`src/rtl/exe_wb_stage_if.sv`:
```
// Execute-to-writeback bundle: execute-side inputs, register-file write port,
// forwarding/bypass outputs and the retired counter of exe_wb_stage.
interface exe_wb_stage_if #(
  parameter int DATA_W     = 32,
  parameter int REG_ADDR_W = 3,
  parameter int CNT_W      = 32
);
  logic                  in_valid;
  logic                  in_ready;
  logic [DATA_W-1:0]     in_result;
  logic [DATA_W-1:0]     in_cpsr_val;
  logic [REG_ADDR_W-1:0] in_dst;
  logic                  in_reg_we;
  logic                  in_flag_we;
  logic                  hold;
  logic                  flush;
  logic                  rf_we;
  logic [REG_ADDR_W-1:0] rf_waddr;
  logic [DATA_W-1:0]     rf_wdata;
  logic                  fwd_valid;
  logic [REG_ADDR_W-1:0] fwd_dst;
  logic [DATA_W-1:0]     fwd_data;
  logic [DATA_W-1:0]     cpsr_q;
  logic [DATA_W-1:0]     cpsr_fwd;
  logic [CNT_W-1:0]      retired;

  modport master (
    output in_valid, in_result, in_cpsr_val, in_dst, in_reg_we, in_flag_we,
           hold, flush,
    input  in_ready, rf_we, rf_waddr, rf_wdata, fwd_valid, fwd_dst, fwd_data,
           cpsr_q, cpsr_fwd, retired
  );

  modport slave (
    input  in_valid, in_result, in_cpsr_val, in_dst, in_reg_we, in_flag_we,
           hold, flush,
    output in_ready, rf_we, rf_waddr, rf_wdata, fwd_valid, fwd_dst, fwd_data,
           cpsr_q, cpsr_fwd, retired
  );
endinterface

```
`src/rtl/exe_wb_stage.sv`:
```
// Writeback pipeline register: commits ALU result and NZCV flags, exposes
// register/CPSR forwarding and counts retired instructions.
module exe_wb_stage #(
  parameter int DATA_W     = 32,
  parameter int REG_ADDR_W = 3,
  parameter int CNT_W      = 32
) (
  input  logic           clk,
  input  logic           rst_n,
  exe_wb_stage_if.slave  bus
);
  logic                  r_v;
  logic [DATA_W-1:0]     r_result;
  logic [REG_ADDR_W-1:0] r_dst;
  logic                  r_reg_we;
  logic                  r_flag_we;
  logic [3:0]            r_flags;
  logic [3:0]            r_cpsr_nzcv;
  logic [CNT_W-1:0]      r_retired;

  logic                  w_commit;
  logic [DATA_W-1:0]     w_cpsr_q;
  logic                  w_unused_cpsr_low;

  // Only NZCV is architecturally meaningful; the low flag-word bits are dropped.
  assign w_unused_cpsr_low = ^bus.in_cpsr_val[DATA_W-5:0];

  assign w_commit = r_v & ~bus.hold;
  assign w_cpsr_q = {r_cpsr_nzcv, {(DATA_W-4){1'b0}}};

  always_ff @(posedge clk or negedge rst_n) begin
    if (!rst_n) begin
      r_v         <= 1'b0;
      r_result    <= '0;
      r_dst       <= '0;
      r_reg_we    <= 1'b0;
      r_flag_we   <= 1'b0;
      r_flags     <= '0;
      r_cpsr_nzcv <= '0;
      r_retired   <= '0;
    end else begin
      // A stall freezes the stage entirely, so flush is only honoured when free.
      if (!bus.hold) begin
        if (bus.flush) begin
          r_v <= 1'b0;
        end else if (bus.in_valid) begin
          r_v       <= 1'b1;
          r_result  <= bus.in_result;
          r_dst     <= bus.in_dst;
          r_reg_we  <= bus.in_reg_we;
          r_flag_we <= bus.in_flag_we;
          r_flags   <= bus.in_cpsr_val[DATA_W-1:DATA_W-4];
        end else begin
          r_v <= 1'b0;
        end
      end
      if (w_commit) begin
        r_retired <= r_retired + {{(CNT_W-1){1'b0}}, 1'b1};
        if (r_flag_we) begin
          r_cpsr_nzcv <= r_flags;
        end
      end
    end
  end

  assign bus.in_ready  = ~bus.hold;
  assign bus.rf_we     = w_commit & r_reg_we;
  assign bus.rf_waddr  = r_dst;
  assign bus.rf_wdata  = r_result;
  assign bus.fwd_valid = r_v & r_reg_we;
  assign bus.fwd_dst   = r_dst;
  assign bus.fwd_data  = r_result;
  assign bus.cpsr_q    = w_cpsr_q;
  // Bypass shows the pending flag update even while the stage is stalled.
  assign bus.cpsr_fwd  = (r_v & r_flag_we) ? {r_flags, {(DATA_W-4){1'b0}}} : w_cpsr_q;
  assign bus.retired   = r_retired;
endmodule

```
`src/flat_wrapper.sv`:
```
// flat-port wrapper written by rule: the top's interface ports become plain ports
module exe_wb_stage_flat 
#(
  parameter int DATA_W     = 32,
  parameter int REG_ADDR_W = 3,
  parameter int CNT_W      = 32
)
  (clk, rst_n, bus_in_valid, bus_in_result, bus_in_cpsr_val, bus_in_dst, bus_in_reg_we, bus_in_flag_we, bus_hold, bus_flush, bus_in_ready, bus_rf_we, bus_rf_waddr, bus_rf_wdata, bus_fwd_valid, bus_fwd_dst, bus_fwd_data, bus_cpsr_q, bus_cpsr_fwd, bus_retired);
  exe_wb_stage_if #(.DATA_W(DATA_W), .REG_ADDR_W(REG_ADDR_W), .CNT_W(CNT_W)) bus_i ();
  input  logic clk;
  input  logic rst_n;
  input wire logic [$bits(bus_i.in_valid)-1:0] bus_in_valid;
  input wire logic [$bits(bus_i.in_result)-1:0] bus_in_result;
  input wire logic [$bits(bus_i.in_cpsr_val)-1:0] bus_in_cpsr_val;
  input wire logic [$bits(bus_i.in_dst)-1:0] bus_in_dst;
  input wire logic [$bits(bus_i.in_reg_we)-1:0] bus_in_reg_we;
  input wire logic [$bits(bus_i.in_flag_we)-1:0] bus_in_flag_we;
  input wire logic [$bits(bus_i.hold)-1:0] bus_hold;
  input wire logic [$bits(bus_i.flush)-1:0] bus_flush;
  output wire logic [$bits(bus_i.in_ready)-1:0] bus_in_ready;
  output wire logic [$bits(bus_i.rf_we)-1:0] bus_rf_we;
  output wire logic [$bits(bus_i.rf_waddr)-1:0] bus_rf_waddr;
  output wire logic [$bits(bus_i.rf_wdata)-1:0] bus_rf_wdata;
  output wire logic [$bits(bus_i.fwd_valid)-1:0] bus_fwd_valid;
  output wire logic [$bits(bus_i.fwd_dst)-1:0] bus_fwd_dst;
  output wire logic [$bits(bus_i.fwd_data)-1:0] bus_fwd_data;
  output wire logic [$bits(bus_i.cpsr_q)-1:0] bus_cpsr_q;
  output wire logic [$bits(bus_i.cpsr_fwd)-1:0] bus_cpsr_fwd;
  output wire logic [$bits(bus_i.retired)-1:0] bus_retired;
  assign bus_i.in_valid = bus_in_valid;
  assign bus_i.in_result = bus_in_result;
  assign bus_i.in_cpsr_val = bus_in_cpsr_val;
  assign bus_i.in_dst = bus_in_dst;
  assign bus_i.in_reg_we = bus_in_reg_we;
  assign bus_i.in_flag_we = bus_in_flag_we;
  assign bus_i.hold = bus_hold;
  assign bus_i.flush = bus_flush;
  assign bus_in_ready = bus_i.in_ready;
  assign bus_rf_we = bus_i.rf_we;
  assign bus_rf_waddr = bus_i.rf_waddr;
  assign bus_rf_wdata = bus_i.rf_wdata;
  assign bus_fwd_valid = bus_i.fwd_valid;
  assign bus_fwd_dst = bus_i.fwd_dst;
  assign bus_fwd_data = bus_i.fwd_data;
  assign bus_cpsr_q = bus_i.cpsr_q;
  assign bus_cpsr_fwd = bus_i.cpsr_fwd;
  assign bus_retired = bus_i.retired;
  exe_wb_stage #(.DATA_W(DATA_W), .REG_ADDR_W(REG_ADDR_W), .CNT_W(CNT_W)) u_core (.clk(clk), .rst_n(rst_n), .bus(bus_i));
endmodule
```
`config.mk`:
```
export PLATFORM = asap7
export DESIGN_NAME = exe_wb_stage_flat
export DESIGN_NICKNAME = d
export VERILOG_FILES = /design/src/rtl/exe_wb_stage_if.sv /design/src/rtl/exe_wb_stage.sv /design/src/flat_wrapper.sv
export SDC_FILE = /design/constraint.sdc
export NUM_CORES = 1
export LEC_CHECK = 0
export BUFFER_PORTS_ARGS = -buffer_cell BUFx2_ASAP7_75t_R
export CORE_MARGIN = 2.5
export CORE_UTILIZATION = 35
export CORNER = WC
export CTS_BUF_LIST = BUFx4_ASAP7_75t_R BUFx8_ASAP7_75t_R BUFx16f_ASAP7_75t_R
export DETAILED_ROUTE_END_ITERATION = 7
export MAX_ROUTING_LAYER = M5
export PLACE_DENSITY = 0.71
export SYNTH_ARGS = -nofsm -noshare
export SYNTH_HDL_FRONTEND = slang
export SYNTH_SLANG_ARGS = --single-unit
```
`constraint.sdc`:
```
# times in ps, capacitances in fF
create_clock -name clk -period 800 [get_ports clk]
set_input_delay 200 -clock clk [delete_from_list [all_inputs] [get_ports clk]]
set_output_delay 200 -clock clk [all_outputs]
set_load 5 [all_outputs]
```
`asap7_excerpts/config.mk`:
```
# Some lines of asap7/config.mk
# The design's config.mk overrides what is set with ?=.
export DONT_USE_CELLS          = *x1p*_ASAP7* *xp*_ASAP7*
export DONT_USE_CELLS          += SDF* ICG*
export IO_PLACER_H             ?= M4
export IO_PLACER_V             ?= M5
export PLACE_DENSITY ?= 0.60
export MIN_ROUTING_LAYER       ?= M2
export MIN_CLK_ROUTING_LAYER   ?= M4
export MAX_ROUTING_LAYER       ?= M7
```
`asap7_excerpts/tech.lef`:
```
# Some lines of asap7/lef/asap7_tech_1x_201209.lef
LAYER M1
  TYPE ROUTING ;
  DIRECTION VERTICAL ;
  PITCH 0.036 ;
  WIDTH 0.018 ;
END M1
LAYER M2
  TYPE ROUTING ;
  DIRECTION HORIZONTAL ;
  WIDTH 0.018 ;
  PITCH 0.045 0.036 ;
END M2
LAYER M3
  TYPE ROUTING ;
  DIRECTION VERTICAL ;
  PITCH 0.036 ;
  WIDTH 0.018 ;
END M3
LAYER M4
  TYPE ROUTING ;
  DIRECTION HORIZONTAL ;
  PITCH 0.048 ;
  WIDTH 0.024 ;
END M4
LAYER M5
  TYPE ROUTING ;
  DIRECTION VERTICAL ;
  PITCH 0.048 ;
  WIDTH 0.024 ;
END M5
LAYER M6
  TYPE ROUTING ;
  DIRECTION HORIZONTAL ;
  PITCH 0.064 ;
  WIDTH 0.032 ;
END M6
LAYER M7
  TYPE ROUTING ;
  DIRECTION VERTICAL ;
  PITCH 0.064 ;
  WIDTH 0.032 ;
  TYPE ROUTING ;
  DIRECTION VERTICAL ;
END M7
# Some lines of asap7/lef/asap7sc7p5t_28_R_1x_220121a.lef
SITE asap7sc7p5t
  CLASS CORE ;
  SIZE 0.054 BY 0.270 ;
END asap7sc7p5t
```
`asap7_excerpts/setRC.tcl`:
```
# Some lines of asap7/setRC.tcl
# kohm/um and fF/um, for estimates until the routed wires are extracted.
set_layer_rc -layer M2 -resistance 4.62311E-02 -capacitance 1.84542E-01
set_layer_rc -layer M3 -resistance 3.63251E-02 -capacitance 1.53955E-01
set_layer_rc -layer M4 -resistance 2.03083E-02 -capacitance 1.89434E-01
set_layer_rc -layer M5 -resistance 1.93005E-02 -capacitance 1.71593E-01
set_layer_rc -layer M6 -resistance 1.18619E-02 -capacitance 1.76146E-01
set_layer_rc -layer M7 -resistance 1.25311E-02 -capacitance 1.47030E-01
set_wire_rc -signal -resistance 3.23151E-02 -capacitance 1.73323E-01
set_wire_rc -clock -resistance 5.13971E-02 -capacitance 1.44549E-01
```
`asap7_excerpts/cells.lib`:
```
/* Parts of the Liberty data used for synthesis and timing (excerpt, values as in the source).
   Cells: for some kinds of gate, the type with the most instances after synthesis of run 1. Some
   cells of the worst setup path after layout of run 1 are included. Some of that path's arcs have
   their delay table, in full. Units and nominal conditions, the same in each file, are given once.
   Other cells, attributes and tables are omitted. */
/* asap7/lib/NLDM/asap7sc7p5t_AO_RVT_SS_nldm_211120.lib.gz */
library (asap7sc7p5t_AO_RVT_SS_nldm_211120) {
  delay_model : table_lookup;
  capacitive_load_unit (1,ff);
  leakage_power_unit : "1pW";
  time_unit : "1ps";
  voltage_unit : "1V";
  nom_temperature : 100;
  nom_voltage : 0.63;
  operating_conditions (PVT_0P63V_100C) {
    process : 1;
    temperature : 100;
    voltage : 0.63;
  }
  cell (AO21x1_ASAP7_75t_R) {
    area : 0.08748;
    leakage_power () {
      value : 1595.57;
    }
    pin (Y) {
      direction : output;
      function : "(A1 * A2) + (B)";
    }
    pin (A1) {
      direction : input;
      capacitance : 0.514506;
      rise_capacitance : 0.514506;
      fall_capacitance : 0.50706;
    }
    pin (A2) {
      direction : input;
      capacitance : 0.528252;
      rise_capacitance : 0.528014;
      fall_capacitance : 0.528252;
    }
    pin (B) {
      direction : input;
      capacitance : 0.529141;
      rise_capacitance : 0.525341;
      fall_capacitance : 0.529141;
    }
  }
}
/* asap7/lib/NLDM/asap7sc7p5t_INVBUF_RVT_SS_nldm_220122.lib.gz */
library (asap7sc7p5t_INVBUF_RVT_SS_nldm_211120) {
  lu_table_template (delay_template_7x7_x1) {
    variable_1 : input_net_transition;
    variable_2 : total_output_net_capacitance;
  }
  cell (BUFx2_ASAP7_75t_R) {
    area : 0.0729;
    leakage_power () {
      value : 1885.9;
    }
    pin (Y) {
      direction : output;
      function : "A";
      timing () {
        related_pin : "A";
        timing_sense : positive_unate;
        timing_type : combinational;
        cell_rise (delay_template_7x7_x1) {
          index_1 ("5, 10, 20, 40, 80, 160, 320");
          index_2 ("1.44, 2.88, 5.76, 11.52, 23.04, 46.08, 92.16");
          values ( \
            "24.4071, 29.7048, 39.3654, 58.0474, 95.0163, 168.819, 316.285", \
            "26.3042, 31.6256, 41.1868, 59.9505, 96.839, 170.67, 318.201", \
            "29.897, 35.1704, 44.8399, 63.53, 100.531, 174.337, 321.807", \
            "36.702, 41.9959, 51.6744, 70.2806, 107.291, 181.112, 328.579", \
            "46.8935, 52.3365, 62.1418, 80.8792, 117.768, 191.583, 339.081", \
            "60.9308, 66.7068, 76.5867, 95.437, 132.318, 205.994, 353.48", \
            "79.8397, 86.3696, 96.8407, 115.442, 152.355, 226.391, 373.977" \
          );
        }
      }
    }
    pin (A) {
      direction : input;
      capacitance : 0.5065;
      rise_capacitance : 0.5065;
      fall_capacitance : 0.506375;
    }
  }
  cell (INVx1_ASAP7_75t_R) {
    area : 0.04374;
    leakage_power () {
      value : 707.158;
    }
    pin (Y) {
      direction : output;
      function : "!A";
    }
    pin (A) {
      direction : input;
      capacitance : 0.578766;
      rise_capacitance : 0.578766;
      fall_capacitance : 0.578112;
    }
  }
}
/* asap7/lib/NLDM/asap7sc7p5t_SEQ_RVT_SS_nldm_220123.lib */
library (asap7sc7p5t_SEQ_RVT_SS_nldm_220123) {
  cell (DFFASRHQNx1_ASAP7_75t_R) {
    area : 0.37908;
    leakage_power () {
      value : 4004.39;
    }
    pin (QN) {
      direction : output;
      function : "IQN";
    }
    pin (CLK) {
      direction : input;
      capacitance : 0.433982;
      rise_capacitance : 0.433982;
      fall_capacitance : 0.433396;
    }
    pin (D) {
      direction : input;
      capacitance : 0.527811;
      rise_capacitance : 0.527811;
      fall_capacitance : 0.521693;
    }
    pin (RESETN) {
      direction : input;
      capacitance : 0.704025;
      rise_capacitance : 0.704025;
      fall_capacitance : 0.701066;
    }
    pin (SETN) {
      direction : input;
      capacitance : 1.02641;
      rise_capacitance : 1.02641;
      fall_capacitance : 1.0259;
    }
    ff (IQN,IQNN) {
      clear : "!SETN";
      clocked_on : "CLK";
      next_state : "!D";
      preset : "!RESETN";
    }
  }
}
/* asap7/lib/NLDM/asap7sc7p5t_SIMPLE_RVT_SS_nldm_211120.lib.gz */
library (asap7sc7p5t_SIMPLE_RVT_SS_nldm_211120) {
  lu_table_template (delay_template_7x7_x1) {
    variable_1 : input_net_transition;
    variable_2 : total_output_net_capacitance;
  }
  cell (NAND2x1_ASAP7_75t_R) {
    area : 0.08748;
    pin (Y) {
      direction : output;
      function : "(!A) + (!B)";
      timing () {
        related_pin : "B";
        timing_sense : negative_unate;
        timing_type : combinational;
        cell_rise (delay_template_7x7_x1) {
          index_1 ("5, 10, 20, 40, 80, 160, 320");
          index_2 ("0.72, 1.44, 2.88, 5.76, 11.52, 23.04, 46.08");
          values ( \
            "12.3744, 17.2705, 26.6898, 45.2205, 82.0822, 155.694, 302.851", \
            "13.9611, 18.9133, 28.3629, 46.9443, 83.8282, 157.491, 304.64", \
            "17.548, 22.3197, 31.8669, 50.5575, 87.4359, 161.049, 308.168", \
            "23.1055, 29.3877, 39.2225, 57.8283, 94.6082, 168.332, 315.63", \
            "30.7731, 39.3122, 52.6255, 72.7843, 109.539, 182.741, 330.503", \
            "41.2719, 53.0757, 71.5333, 99.1841, 140.36, 213.306, 360.3", \
            "56.4957, 71.9807, 96.7436, 134.789, 192.036, 275.345, 422.132" \
          );
        }
      }
    }
    pin (A) {
      direction : input;
      capacitance : 0.924899;
      rise_capacitance : 0.924899;
      fall_capacitance : 0.89242;
    }
    pin (B) {
      direction : input;
      capacitance : 0.924444;
      rise_capacitance : 0.924352;
      fall_capacitance : 0.924444;
    }
  }
  cell (NOR2x1_ASAP7_75t_R) {
    area : 0.08748;
    leakage_power () {
      value : 1352.53;
    }
    pin (Y) {
      direction : output;
      function : "(!A * !B)";
    }
    pin (A) {
      direction : input;
      capacitance : 0.940205;
      rise_capacitance : 0.913092;
      fall_capacitance : 0.940205;
    }
    pin (B) {
      direction : input;
      capacitance : 0.955654;
      rise_capacitance : 0.955654;
      fall_capacitance : 0.953931;
    }
  }
}
```
---- Word level (Yosys, flattened, before mapping) ----
Index checks and enable logic that the tools add are counted.
W data, S select, Z words.
word-level totals
  register bits after elaboration ......... 78
  input bits .............................. 74
  output and inout bits ................... 169
operators by class
  $add $sub $neg .......................... 1
  mux-type cells .......................... 3
  reductions and logical operators ........ 2
  bitwise gates (word level) .............. 6
operators with widths
  cell                     count
  $add A32 B1 Y32 const B  1
  $mux W32                 1
  $and A1 B1 Y1            4
  $reduce_and A3 Y1        1
  $mux W1                  2
  $not A1 Y1               2
  $reduce_and A2 Y1        1

---- Logic depth before layout (Yosys ltp) ----
Gate-level depths: netlist of run 1.
  word-level depth ........................ 3
  depth in mapped cells ................... 6
  depth with buffers taken out ............ 4

---- Least setup slack after synthesis of run 1 ----
No wires, ideal clock.
  path type ............................... in2reg
  start ................................... input port bus_hold
  end ..................................... register u_core.r_retired[20], in the netlist u_core.bus.retired[20]
  setup time .............................. 34.8 ps
  cell stages on the path ................. 5
  slack ................................... 304.5 ps
  arrival ................................. 460.7 ps
  cell sequence ........................... OR4x2 OR4x1 BUFx6f OR3x1 XNOR2x2
on the way
  cells in the longest elaborated chain, start to end .. 2
ends and longest elaborated chain
  what                         RTL line            text
  start: declaration           flat_wrapper.sv:18  input wire logic [$bits(bus_i.hold)-1:0] bus_hold;
  $not A1 Y1 (no source line)  -
  $and A1 B1 Y1                exe_wb_stage.sv:28  assign w_commit = r_v & ~bus.hold;
  end signal: assignment       exe_wb_stage.sv:58  r_retired <= r_retired + {{(CNT_W-1){1'b0}}, 1'b1};
  end: declaration             exe_wb_stage.sv:19  logic [CNT_W-1:0] r_retired;
Every way passes these cells.
A chain may end at the register's enable or synchronous reset.

---- Final worst setup path of run 1 ----
  start ................................... register u_core.r_v
  end ..................................... output port bus_cpsr_fwd[29]
on the way
  cells in the longest elaborated chain, start to end .. 2
ends and longest elaborated chain
  what                      RTL line            text
  start: declaration        exe_wb_stage.sv:12  logic r_v;
  start signal: assignment  exe_wb_stage.sv:33  r_v <= 1'b0;
  start signal: assignment  exe_wb_stage.sv:45  r_v <= 1'b0;
  start signal: assignment  exe_wb_stage.sv:47  r_v <= 1'b1;
  $and A1 B1 Y1             exe_wb_stage.sv:75  assign bus.cpsr_fwd = (r_v & r_flag_we) ? {r_flags, {(DATA_W-4){1'b0}}} : w_cpsr_q;
  $mux W32                  exe_wb_stage.sv:75
  end: declaration          flat_wrapper.sv:28  output wire logic [$bits(bus_i.cpsr_fwd)-1:0] bus_cpsr_fwd;
Every way passes these cells.

---- The excerpt's cells in the synthesized netlist of run 1 ----
instances and area
  cell type                      count  area of all instances (sq um)
  BUFx2                          98     7.144
  DFFASRHQNx1                    78     29.568
  INVx1                          76     3.324
  NOR2x1                         46     4.024
  AO21x1                         44     3.849
  NAND2x1                        6      0.525
  types not in the excerpt (21)  110    12.378
  all cells                      458    60.813

---- Worst setup path after layout of run 1, arc by arc ----
With extracted wires. A load is pins plus wire; the timer also models wire resistance, so a delay can differ from the table's value at that load.
start of the path
  path type ............................... reg2out
  launch clock arrival .................... 91.3 ps
arc by arc
  cell type    arc      edges       wire delay to the input (ps)  input slew (ps)  load (fF)  arc delay (ps)
  DFFASRHQNx1  CLK->QN  rise->rise  0.0                           34.0             6.50       134.3
  NOR2x1       A->Y     rise->fall  0.4                           114.0            8.55       90.4
  NAND2x1      B->Y     fall->rise  1.3                           113.1            0.63       33.9
  OA21x2       B->Y     rise->rise  0.0                           38.2             0.53       36.1
  BUFx2        A->Y     rise->rise  0.0                           17.5             5.93       43.8
at the end point
  arrival ................................. 432.8 ps
  required time ........................... 600.0 ps
  slack ................................... 167.2 ps

==> results.md, run 1 <==
- From synthesis to final layout, the design area changed by 23.3%.
- The remaining global-route overflow is 0.
- The final worst hold slack is just over 80 ps.
- The headroom to the max-slew limit is 0.415.
- For this configuration, the core starts out at a cell density of 0.358.
- The sequential-to-total area share from yosys stat is 0.486.
- The critical path is of the reg -> out type.
- Entering global routing, the biggest net connects 47 pins.
- Of the post-synthesis cell area, the dominant cell type holds 0.486.
- 243 I/O pins were placed.
- The via count normalized by instance count is 5.53.
- The final setup violation count is 0.
- Clock latency on the worst-skew pair, taken at its later pin, is ~93 ps.
- The die outline area is between 300 and 400 um^2.
- Before antenna repair, the detailed router went through 4 iterations.
- The synthesized design contains between 70 and 80 register bits.
- After detailed routing, the average wire length per cell comes to between 2 and 2.5 um.
- The number of clock sinks is 78.
- The master cell of the clock root buffer is BUFx4_ASAP7_75t_R.
- The clock period minus final worst setup slack is between 600 and 700 ps.
- STA classifies the critical path startpoint as a flop.
- The data arrival time of the critical path is roughly 430 ps.
- The mapped netlist covers 60.8 um^2.
- The number of setup buffers added after CTS is 0.
- The element type at the critical path end is an output pin.
- The hold violation count in the final report is 0.
- Yosys attributes the largest share of cell area to DFFASRHQNx1_ASAP7_75t_R (49%), BUFx2_ASAP7_75t_R (12%), NOR2x1_ASAP7_75t_R (6.6%).
- Counting flops with an async set or reset pin after synthesis yields a share of 1.00.
- From left edge to right edge, the die measures roughly 18 um.
- Port buffering added 158 buffers.
- At the end of the flow, the number of nets in the layout was roughly 730.
- The last weighted congestion value of the routability-driven placer is ~0.55.
- The height of the die is about 18 um.
- The maximum clock insertion buffer count is 2.
- Of all nets on the critical path, the largest fanout is 11.
- The detail route stage leaves a number of antenna-violating nets equal to 0.
- The number of global-route vias before repair is a little under 4,000.
- The worst vdd rail ir drop is roughly 0.75 mV.
- The initialized floorplan defines between 40 and 50 standard-cell rows.
- The reported leakage power is just over 600 nW.
- The cell area after layout is 75.0 um^2.
- Summed over all layers, the routed wires come to between 1500 and 2000 um.
- The total area inside the core boundary comes to roughly 170 um^2.
- The top flip-flop cell by instance count after synthesis is DFFASRHQNx1_ASAP7_75t_R.
- The data required time of the worst path is around 600 ps.
- The instance area at placement is 73.4 um^2.
- The count of distinct cell types in the synthesized netlist is 27.
- The max capacitance violation total is 0.
- Power spread over the standard cell area amounts to about 3900 nW/um^2.
- Of the available clock period, the critical path in the final layout requires 0.791.
- In the final timing run, aggregate negative setup slack is 0 ps.
- For the pin with the worst max-slew slack, the measured transition is around 190 ps.
- The global-route wire length before repair is ~2300 um.
- The most frequent cell after synthesis is BUFx2_ASAP7_75t_R.
- The fraction of final layout cells with drive strength greater than 1 is 0.322.
- The number of buffers added by the clock tree synthesis step is 9.
- The final design utilization is 0.441.
- The total number of vias is 4,187.
- The maximum achievable frequency is approximately 1.6 GHz.
- The number of design rule violations left after detail routing is 0.
- After clock tree synthesis, the clock-pin slew on the worst setup and hold paths is 34 ps.
- For this run, the number of Yosys warnings is 1.
- The final-report max-slew violation count came to 0.
- The number of H-tree levels is 3.
- The HPWL after detailed placement is between 1000 and 1500 um.
- The hold buffer count at CTS is 0.
- After clock tree synthesis, the repair step resized 0 gates.
- The count of routing violations after the opening detailed-route iteration is 57.
- Sorting the synthesized cells by how often they occur yields BUFx2_ASAP7_75t_R (98), DFFASRHQNx1_ASAP7_75t_R (78), INVx1_ASAP7_75t_R (76), NOR2x1_ASAP7_75t_R (46), AO21x1_ASAP7_75t_R (44).
- The most area-hungry cell type in the Yosys netlist is DFFASRHQNx1_ASAP7_75t_R.
- A synthesized cell averages about 0.13 um^2.
- For the final database, setup skew stands at approximately 6.7 ps.
- The flow ran to the end, and the final reports show no timing, DRC or antenna violations.
- The class of the most critical hold timing path is reg -> reg.
- The total routing usage reported by global routing is 0.0724.
- 0 antenna diodes ended up in the layout.
- Setup repair after global routing left no endpoint under its margin.
- The CTS tree is built.
- Synthesis produced a netlist whose cell count is roughly 460.
[through the flow]
stage / instances / power, mW / setup slack [ps]
2_1_floorplan: 590 / 0.211 / 305
3_3_place_gp: 742 / 0.239 / 207
3_5_place_dp: 742 / 0.240 / 203
4_1_cts: 757 / 0.294 / 158
5_1_grt: 757 / 0.302 / 138
6_report: 757 / 0.290 / 167
[cell usage in the layout, fill, tap and decap left out, types with 9 or more instances in the layout]
| cell | Yosys | layout |
|---|---|---|
| OA21x2_ASAP7_75t_R | 9 | 9 |
| OR3x1_ASAP7_75t_R | 23 | 23 |
| BUFx4_ASAP7_75t_R | 0 | 9 |
| NOR2x1_ASAP7_75t_R | 46 | 46 |
| BUFx2_ASAP7_75t_R | 98 | 157 |
| TIEHIx1_ASAP7_75t_R | 1 | 78 |
| DFFASRHQNx1_ASAP7_75t_R | 78 | 78 |
| OR4x1_ASAP7_75t_R | 10 | 10 |
| XNOR2x2_ASAP7_75t_R | 13 | 13 |
| TIELOx1_ASAP7_75t_R | 1 | 56 |
| AO21x1_ASAP7_75t_R | 44 | 44 |
| INVx1_ASAP7_75t_R | 76 | 76 |
[critical path, stage by stage (launching register included)]
cell	delay, ps
DFFASRHQNx1_ASAP7_75t_R	134
NOR2x1_ASAP7_75t_R	90
NAND2x1_ASAP7_75t_R	34
OA21x2_ASAP7_75t_R	36
BUFx2_ASAP7_75t_R	44
[logic make-up (layout without fill, tap and decap cells)]
| group | Yosys count | in the layout | synth area share |
|---|---|---|---|
| buffers and inverters | 181 | 252 | 0.184 |
| AND/OR/NAND/NOR | 115 | 115 | 0.179 |
| flip-flops | 78 | 78 | 0.486 |
| AO/OA/AOI/OAI | 64 | 64 | 0.100 |
| XOR/XNOR | 18 | 18 | 0.0487 |
| other | 2 | 134 | 0.00144 |
[layer usage]
layer / vias to the layer above / global-route usage / wire (um)
M3: 302 / 0.0893 / 602
M5: 0 / 0.0348 / 160
M1: 1592 / - / -
M2: 2172 / 0.112 / 562
M6: 0 / - / 0
M7: - / - / 0
M4: 121 / 0.0431 / 261
[flip-flops by register name, indices dropped and copies added, names as in the netlist]
name,count
u_core.r_flag_we,1
u_core.r_cpsr_nzcv,4
u_core.bus.fwd_data,32
u_core.r_reg_we,1
u_core.bus.fwd_dst,3
u_core.r_v,1
u_core.r_flags,4
u_core.bus.retired,32
[where the power goes]
group          switching, mW  internal [mW]
Combinational         0.0824         0.0440
Clock                 0.0298         0.0236
Sequential            0.0138         0.0955
Total                  0.126          0.163
[area by class of cell]
class / instances / area [um^2]
tie: 134 / 5.86
tap: 96 / 2.80
fill: 909 / 95.1
clock buffer: 11 / 1.27
sequential: 78 / 29.6
clock inverter: 4 / 0.262
multi-input combinational: 197 / 20.0
timing repair buffer: 161 / 11.9
inverter: 76 / 3.32
[path summary, 6_finish.rpt]
check	start	endpoint	slack, ps	cells past startpoint
setup / recovery	u_core.r_v	bus_cpsr_fwd[29]	167	4
hold / removal	u_core.r_cpsr_nzcv[3]	u_core.r_cpsr_nzcv[3]	83	1
setup reg to reg	u_core.r_v	u_core.bus.retired[28]	302	4
hold reg to reg	u_core.r_cpsr_nzcv[3]	u_core.r_cpsr_nzcv[3]	83	1
max in group asynchronous	rst_n	u_core.r_flags[2]	504	2
min in group asynchronous	rst_n	u_core.bus.retired[8]	127	1
Note: power is estimated with default switching activity, not from simulation.
==> run 2, diff against run 1 <==
clock period = 630 ps   (was 800 ps; I/O delays follow)
==> results.md, run 2 (synthesis results as in run 1) <==
- The first global-routing pass estimated between 2000 and 2500 um of wire.
- The number of global-route vias before repair is between 3,000 and 4,000.
- In this run the standard cell core region covers around 170 um^2.
- In this run the critical register-to-register path is captured at u_core.bus.retired[28].
- The final setup violation count is 0.
- The number of cell rows is 48.
- The worst-case register-to-register setup slack is 134 ps.
- TritonCTS built the clock tree.
- The data arrival time of the critical path is around 430 ps.
- The pre-antenna-repair detailed-routing pass consisted of 3 iterations.
- The type of the worst setup path is reg -> out.
- The net count of the finished layout is 733.
- For the pin with the worst max-slew slack, the measured transition is 196 ps.
- The antenna diode count is 0.
- The maximum number of pins on one net before global-route repair is 57.
- The worst hold path belongs to the class in -> async.
- The worst vdd rail ir drop is a little under 1 mV.
- Dividing the detail-routed via count by the number of cells gives 5.61.
- STA puts the critical path data required time at about 470 ps.
- Summed over all nets, the half-perimeter wirelength after detailed placement is 1330 um.
- In the layout the commonest cells are BUFx2_ASAP7_75t_R (159), DFFASRHQNx1_ASAP7_75t_R (78), TIEHIx1_ASAP7_75t_R (78).
- The slowest stage of the critical path belongs to the cell DFFASRHQNx1_ASAP7_75t_R.
- After clock tree synthesis, the setup repair step added 0 buffers.
- The area growth from synthesis to layout is 23.9%.
- Along the worst path, the maximum fanout reaches 11.
- The fill cell total of the finished layout is roughly 960.
- The H-tree was split into 3 levels.
- The total number of vias is approximately 4,300.
- The worst pin sits at a relative slew slack of 0.387.
- Global routing finished with a remaining overflow of 0.
- The fraction of final layout cells with drive strength greater than 1 is 0.325.
- The number of cells on the worst reg-to-reg path is 4.
- The reported leakage power is around 630 nW.
- For this design the top-level I/O count stands at ~240.
- For this run, the total global-route usage over all layers was measured as 0.0733.
- STA classifies the critical path startpoint as a flop.
- The flow ran to the end, and the final reports show no timing, DRC or antenna violations.
- In this run the remaining antenna-violating nets after routing total 0.
- For this configuration, the core starts out at a cell density of 0.358.
- The register clock-pin slew on the reported worst setup and hold paths is 38 ps.
- The number of gates resized after CTS is 0.
- The final clock period utilization by the worst path is 0.940.
- The number of design rule violations left after detail routing is 0.
- The hold buffer count at CTS is 0.
- The final layout contains routed wiring with a total length of around 1600 um.
- The max capacitance violation total is 0.
- The maximum clock insertion buffer count is 2.
- Walking the worst path, the cells encountered are NOR2x1 > NAND2x1 > OA21x2 > BUFx2.
- The die boundary width is between 15 and 20 um.
- The total chip power is ~0.38 mW.
- The die is 18.2 um tall.
- Buffers inserted during clock tree synthesis total 9.
- At the end of routability-driven placement, the weighted congestion stood at 0.548.
- The average wire per cell in the routed design is roughly 2.1 um.
- The master cell of the clock root buffer is BUFx4_ASAP7_75t_R.
- The library cell used most frequently in the layout, excluding fill and tap cells, is BUFx2_ASAP7_75t_R.
- Setup repair after global routing left no endpoint under its margin.
- The element type at the critical path end is an output pin.
- The floorplan step defined a die boundary enclosing ~330 um^2.
- The beginning of the worst register-to-register path is u_core.r_v.
- The number of clock sinks is ~80.
- The largest incremental delay on the critical path is 134 ps.
- The maximum achievable frequency is between 1.5 and 2 GHz.
- After the first detailed-routing iteration, the DRC count stood at between 80 and 90.
- The hold violation count in the final report came to 0.
- The clock reaches the later pin of the worst-skew pair after ~93 ps.
- Power spread over the standard cell area amounts to approximately 5000 nW/um^2.
- Clock skew on the completed layout was measured at 7.58 ps.
- The final-report max-slew violation count is 0.
- Buffers placed on the I/O ports in this run total around 160.
- Hold is met by about 66 ps.
- The worst path needs slightly below 600 ps of the cycle, external delays included.
- Setup total negative slack on the finished layout was measured at 0 ps.
-- run 2: cell count changes in the layout (fill, tap and decap cells not counted) --
| cell | before | now |
|---|---|---|
| BUFx8_ASAP7_75t_R | 2 | 3 |
| INVx4_ASAP7_75t_R | 1 | 0 |
| INVx2_ASAP7_75t_R | 3 | 1 |
| BUFx5_ASAP7_75t_R | 2 | 1 |
| BUFx6f_ASAP7_75t_R | 1 | 2 |
| BUFx4_ASAP7_75t_R | 9 | 10 |
| BUFx2_ASAP7_75t_R | 157 | 159 |
| INVx3_ASAP7_75t_R | 0 | 2 |
-- run 2: how the worst max path moves through the flow --
| stage | slack (ps) | from | endpoint | cells past startpoint |
|---|---|---|---|---|
| 6_report | 38 | u_core.r_v | bus_cpsr_fwd[29] | 4 |
| 5_1_grt | 10 | u_core.r_v | bus_cpsr_fwd[29] | 4 |
| 4_1_cts | 29 | u_core.r_v | bus_cpsr_fwd[29] | 4 |
| 3_5_place_dp | 81 | bus_hold | u_core.bus.retired[28] | 5 |
| 3_3_place_gp | 80 | bus_hold | u_core.bus.retired[28] | 5 |
| 2_1_floorplan | 177 | bus_hold | u_core.bus.retired[20] | 5 |
-- run 2: cell type report --
type / instances / area, um^2 / area share
clock inverter: 3 / 0.204 / 0.00271
sequential: 78 / 29.6 / 0.392
tap: 96 / 2.80 / 0.0372
multi-input combinational: 197 / 20.0 / 0.265
tie: 134 / 5.86 / 0.0778
inverter: 76 / 3.32 / 0.0441
timing repair buffer: 163 / 12.1 / 0.160
clock buffer: 13 / 1.55 / 0.0205
-- run 2: through the flow --
stage	setup WS (ps)	area [um^2]	std cells	util
after floorplan	177	66.6	590	-
after global placement	79.6	73.6	744	0.433
after detailed placement	81.1	73.6	744	0.433
after CTS	28.7	75.3	760	0.443
after global routing	10.0	75.3	760	0.443
final	37.6	75.3	760	0.443
-- run 2: where the power goes --
group	switching [mW]	internal, mW	total, mW
sequential	0.0178	0.121	0.139
combinational	0.105	0.0560	0.162
clock	0.0382	0.0361	0.0744
-- run 2: worst max-delay path, delay by kind of cell (launching register included) --
family / cells / cell delay [ps]
compound gates: 1 / 37
buf+inv: 1 / 44
flops: 1 / 134
simple gates: 2 / 125
-- run 2: routing by layer --
layer	up-vias	wire length, um	track usage
M1	1598	-	-
M2	2230	561	0.110
M3	312	627	0.0943
M4	120	261	0.0431
M5	0	156	0.0337
M6	0	0	-
M7	-	0	-
==> run 3, diff against run 2 <==
CORE_ASPECT_RATIO = 0.5   (was default)
==> results.md, run 3 (synthesis results as in run 1) <==
- At the end of the flow, the number of nets in the layout was roughly 730.
- Following the worst setup path forward leads to its endpoint at bus_cpsr_fwd[30].
- The power per cell area is about 5000 nW/um^2.
- The number of H-tree levels is 3.
- The layout-stage area growth over the synthesis result is 21.7%.
- The final clock period utilization by the worst path is 0.929.
- The share of total power dissipated in combinational logic is 0.440.
- Setup total negative slack on the finished layout was measured at 0 ps.
- The instance area at placement is between 70 and 80 um^2.
- The count of buffers added on input and output ports is roughly 160.
- The sequential power share is 0.380.
- Post-CTS repair changed the size of 0 cells.
- Using the TritonRoute via totals, the vias-per-cell ratio works out to between 5 and 6.
- The worst setup slack before clock tree synthesis is a little under 90 ps.
- The final setup violation count is 0.
- The area of the placeable core is about 170 um^2.
- Clock tree synthesis found a total of 78 sinks.
- Max-cap violations in this run came to 0.
- The total detailed-routing wirelength is about 1600 um.
- After the flow finishes, the layout carries non-filler instances totaling 728.
- The final-report max-slew violation count is 0.
- Of the total power, the share spent switching nets is 0.445.
- TritonCTS created 9 clock buffers.
- The post-detailed-route count of antenna-violating nets is 0.
- The final worst hold slack is roughly 83 ps.
- The data required time of the worst path is about 470 ps.
- The slew at the pin closest to its max-slew limit is between 200 and 250 ps.
- In this design, the stage delay of the slowest critical-path cell is 132 ps.
- The setup check on the worst reg-to-reg path leaves a slack of roughly 140 ps.
- The clock period minus final worst setup slack is just under 600 ps.
- Measured on the finished design, the core utilization comes to 0.447.
- The maximum number of pins on one net before global-route repair is 49.
- After global routing the overflow that remains totals 0.
- The count of routing violations after the opening detailed-route iteration is 127.
- After clock tree synthesis, the clock-pin slew on the worst setup and hold paths is roughly 37 ps.
- The share of total power in the clock network is 0.179.
- The first detailed-routing pass took 4 iterations.
- Of the cells placed in the final design, the portion with a size suffix greater than 1 is 0.323.
- STA classifies the critical path startpoint as a flop.
- The die covers around 340 um^2.
- The number of cell rows is 33.
- The die boundary width is 23.6 um.
- The worst vdd rail ir drop is between 1 and 1.5 mV.
- The hold violation count in the final report was 0.
- In the routed design, unresolved DRC markers number 0.
- In this run, post-CTS hold repair placed 0 buffers.
- The total chip power is approximately 0.37 mW.
- The critical path starts at u_core.r_v.
- The class of the most critical hold timing path is reg -> reg.
- Traced cell by cell, the critical path runs through NOR2x1 > NAND2x1 > OA21x2 > BUFx2.
- The initial cell density of the core is 0.367.
- The library cell used most frequently in the layout, excluding fill and tap cells, is BUFx2_ASAP7_75t_R.
- The maximum fanout count along the critical path is 11.
- CTS placed an instance of BUFx4_ASAP7_75t_R at the clock tree root.
- For this run, the total global-route usage over all layers was measured as 0.0745.
- The worst setup skew after layout is roughly 6.0 ps.
- In the post-route analysis, the smallest setup slack over all paths is 44.4 ps.
- For this block, the via count after detailed routing is 4,340.
- Once the clock tree was built, the setup fixing pass inserted 0 buffers.
- The die is roughly 14 um tall.
- The cell area after layout is about 74 um^2.
- Setup repair after global routing left no endpoint under its margin.
- The run finished with clean final reports.
- The number of antenna diodes in the final layout is 0.
- Once detailed placement completed, the half-perimeter wirelength came to between 1000 and 1500 um.
- The global-route wire length before repair is roughly 2400 um.
- The total I/O pin count is between 200 and 250.
- Measured in cells, the most critical reg-to-reg path has a length of 4.
- Counting along the longest clock path gives a buffer depth of 2.
- Summed over all cells, the static leakage comes to a little over 600 nW.
- The worst setup path is captured at an output pin.
- The clock insertion delay at the later pin of the skew report is 94 ps.
- Data arrives at the worst endpoint at approximately 430 ps.
- Among all stages on the critical path, the largest delay is contributed by DFFASRHQNx1_ASAP7_75t_R.
- The worst pin sits at a relative slew slack of 0.279.
- Once placement completed, the tool counted placed cells totaling 712.
- The last weighted congestion value of the routability-driven placer is 0.576.
- The top cell types in the final layout, fill and taps aside, are BUFx2_ASAP7_75t_R (157), DFFASRHQNx1_ASAP7_75t_R (78), TIEHIx1_ASAP7_75t_R (78).
- In this run the critical register-to-register path is launched from u_core.r_v.
- The net switching power is between 0.15 and 0.2 mW.
- The worst setup path is of the reg -> out kind.
- The number of global-route vias before repair is around 4,100.
- In this run the critical register-to-register path is captured at u_core.bus.retired[28].
- For this run, the top clock speed supported by timing is 1.71 GHz.
- The average wire per cell in the routed design is roughly 2.2 um.
- Cell internal power was estimated by the tool at between 0.2 and 0.25 mW.
- TritonCTS built the clock tree.
==> run 3: cell count changes in the layout (fill, tap and decap cells not counted) <==
cell and change:
INVx5_ASAP7_75t_R +1, BUFx6f_ASAP7_75t_R -1, INVx4_ASAP7_75t_R +1, INVx2_ASAP7_75t_R +1, BUFx2_ASAP7_75t_R -2, BUFx3_ASAP7_75t_R +1
BUFx8_ASAP7_75t_R -3
==> run 3: power by group through the flow <==
stage	sequential, mW	clock, mW	combinational [mW]
finish	0.139	0.0657	0.161
global route	0.141	0.0716	0.170
CTS	0.139	0.0677	0.164
detailed placement	0.142	0	0.164
global placement	0.141	0	0.163
floorplan	0.139	0	0.129
==> run 3: worst max-delay path: cells and delay by family (launching register included) <==
kind | cells | cell delay, ps
flops | 1 | 132
compound gates | 1 | 36
buf+inv | 1 | 44
simple gates | 2 | 122
==> run 3: how the worst min path moves through the flow <==
stage,from,end,cells past startpoint
after global placement,u_core.r_cpsr_nzcv[1],u_core.r_cpsr_nzcv[1],1
final,u_core.r_cpsr_nzcv[0],u_core.r_cpsr_nzcv[0],1
after floorplan,u_core.r_cpsr_nzcv[3],u_core.r_cpsr_nzcv[3],1
after detailed placement,u_core.r_cpsr_nzcv[0],u_core.r_cpsr_nzcv[0],1
after CTS,u_core.r_cpsr_nzcv[0],u_core.r_cpsr_nzcv[0],1
after global routing,bus_in_dst[1],u_core.bus.fwd_dst[1],2
==> run 3: cell type report <==
type | count | area (um^2)
multi-input combinational | 197 | 20.0
tie | 134 | 5.86
fill | 895 | 91.5
inverter | 76 | 3.32
sequential | 78 | 29.6
tap | 66 | 1.92
clock buffer | 10 | 1.02
clock inverter | 6 | 0.452
timing repair buffer | 161 | 11.9
==> run 3: per-layer routing <==
layer	GRT usage	up-vias	routed length (um)
M7	-	-	0
M6	-	0	0
M5	0.0407	0	197
M4	0.0252	171	159
M3	0.117	323	774
M2	0.0987	2250	498
M1	-	1596	-
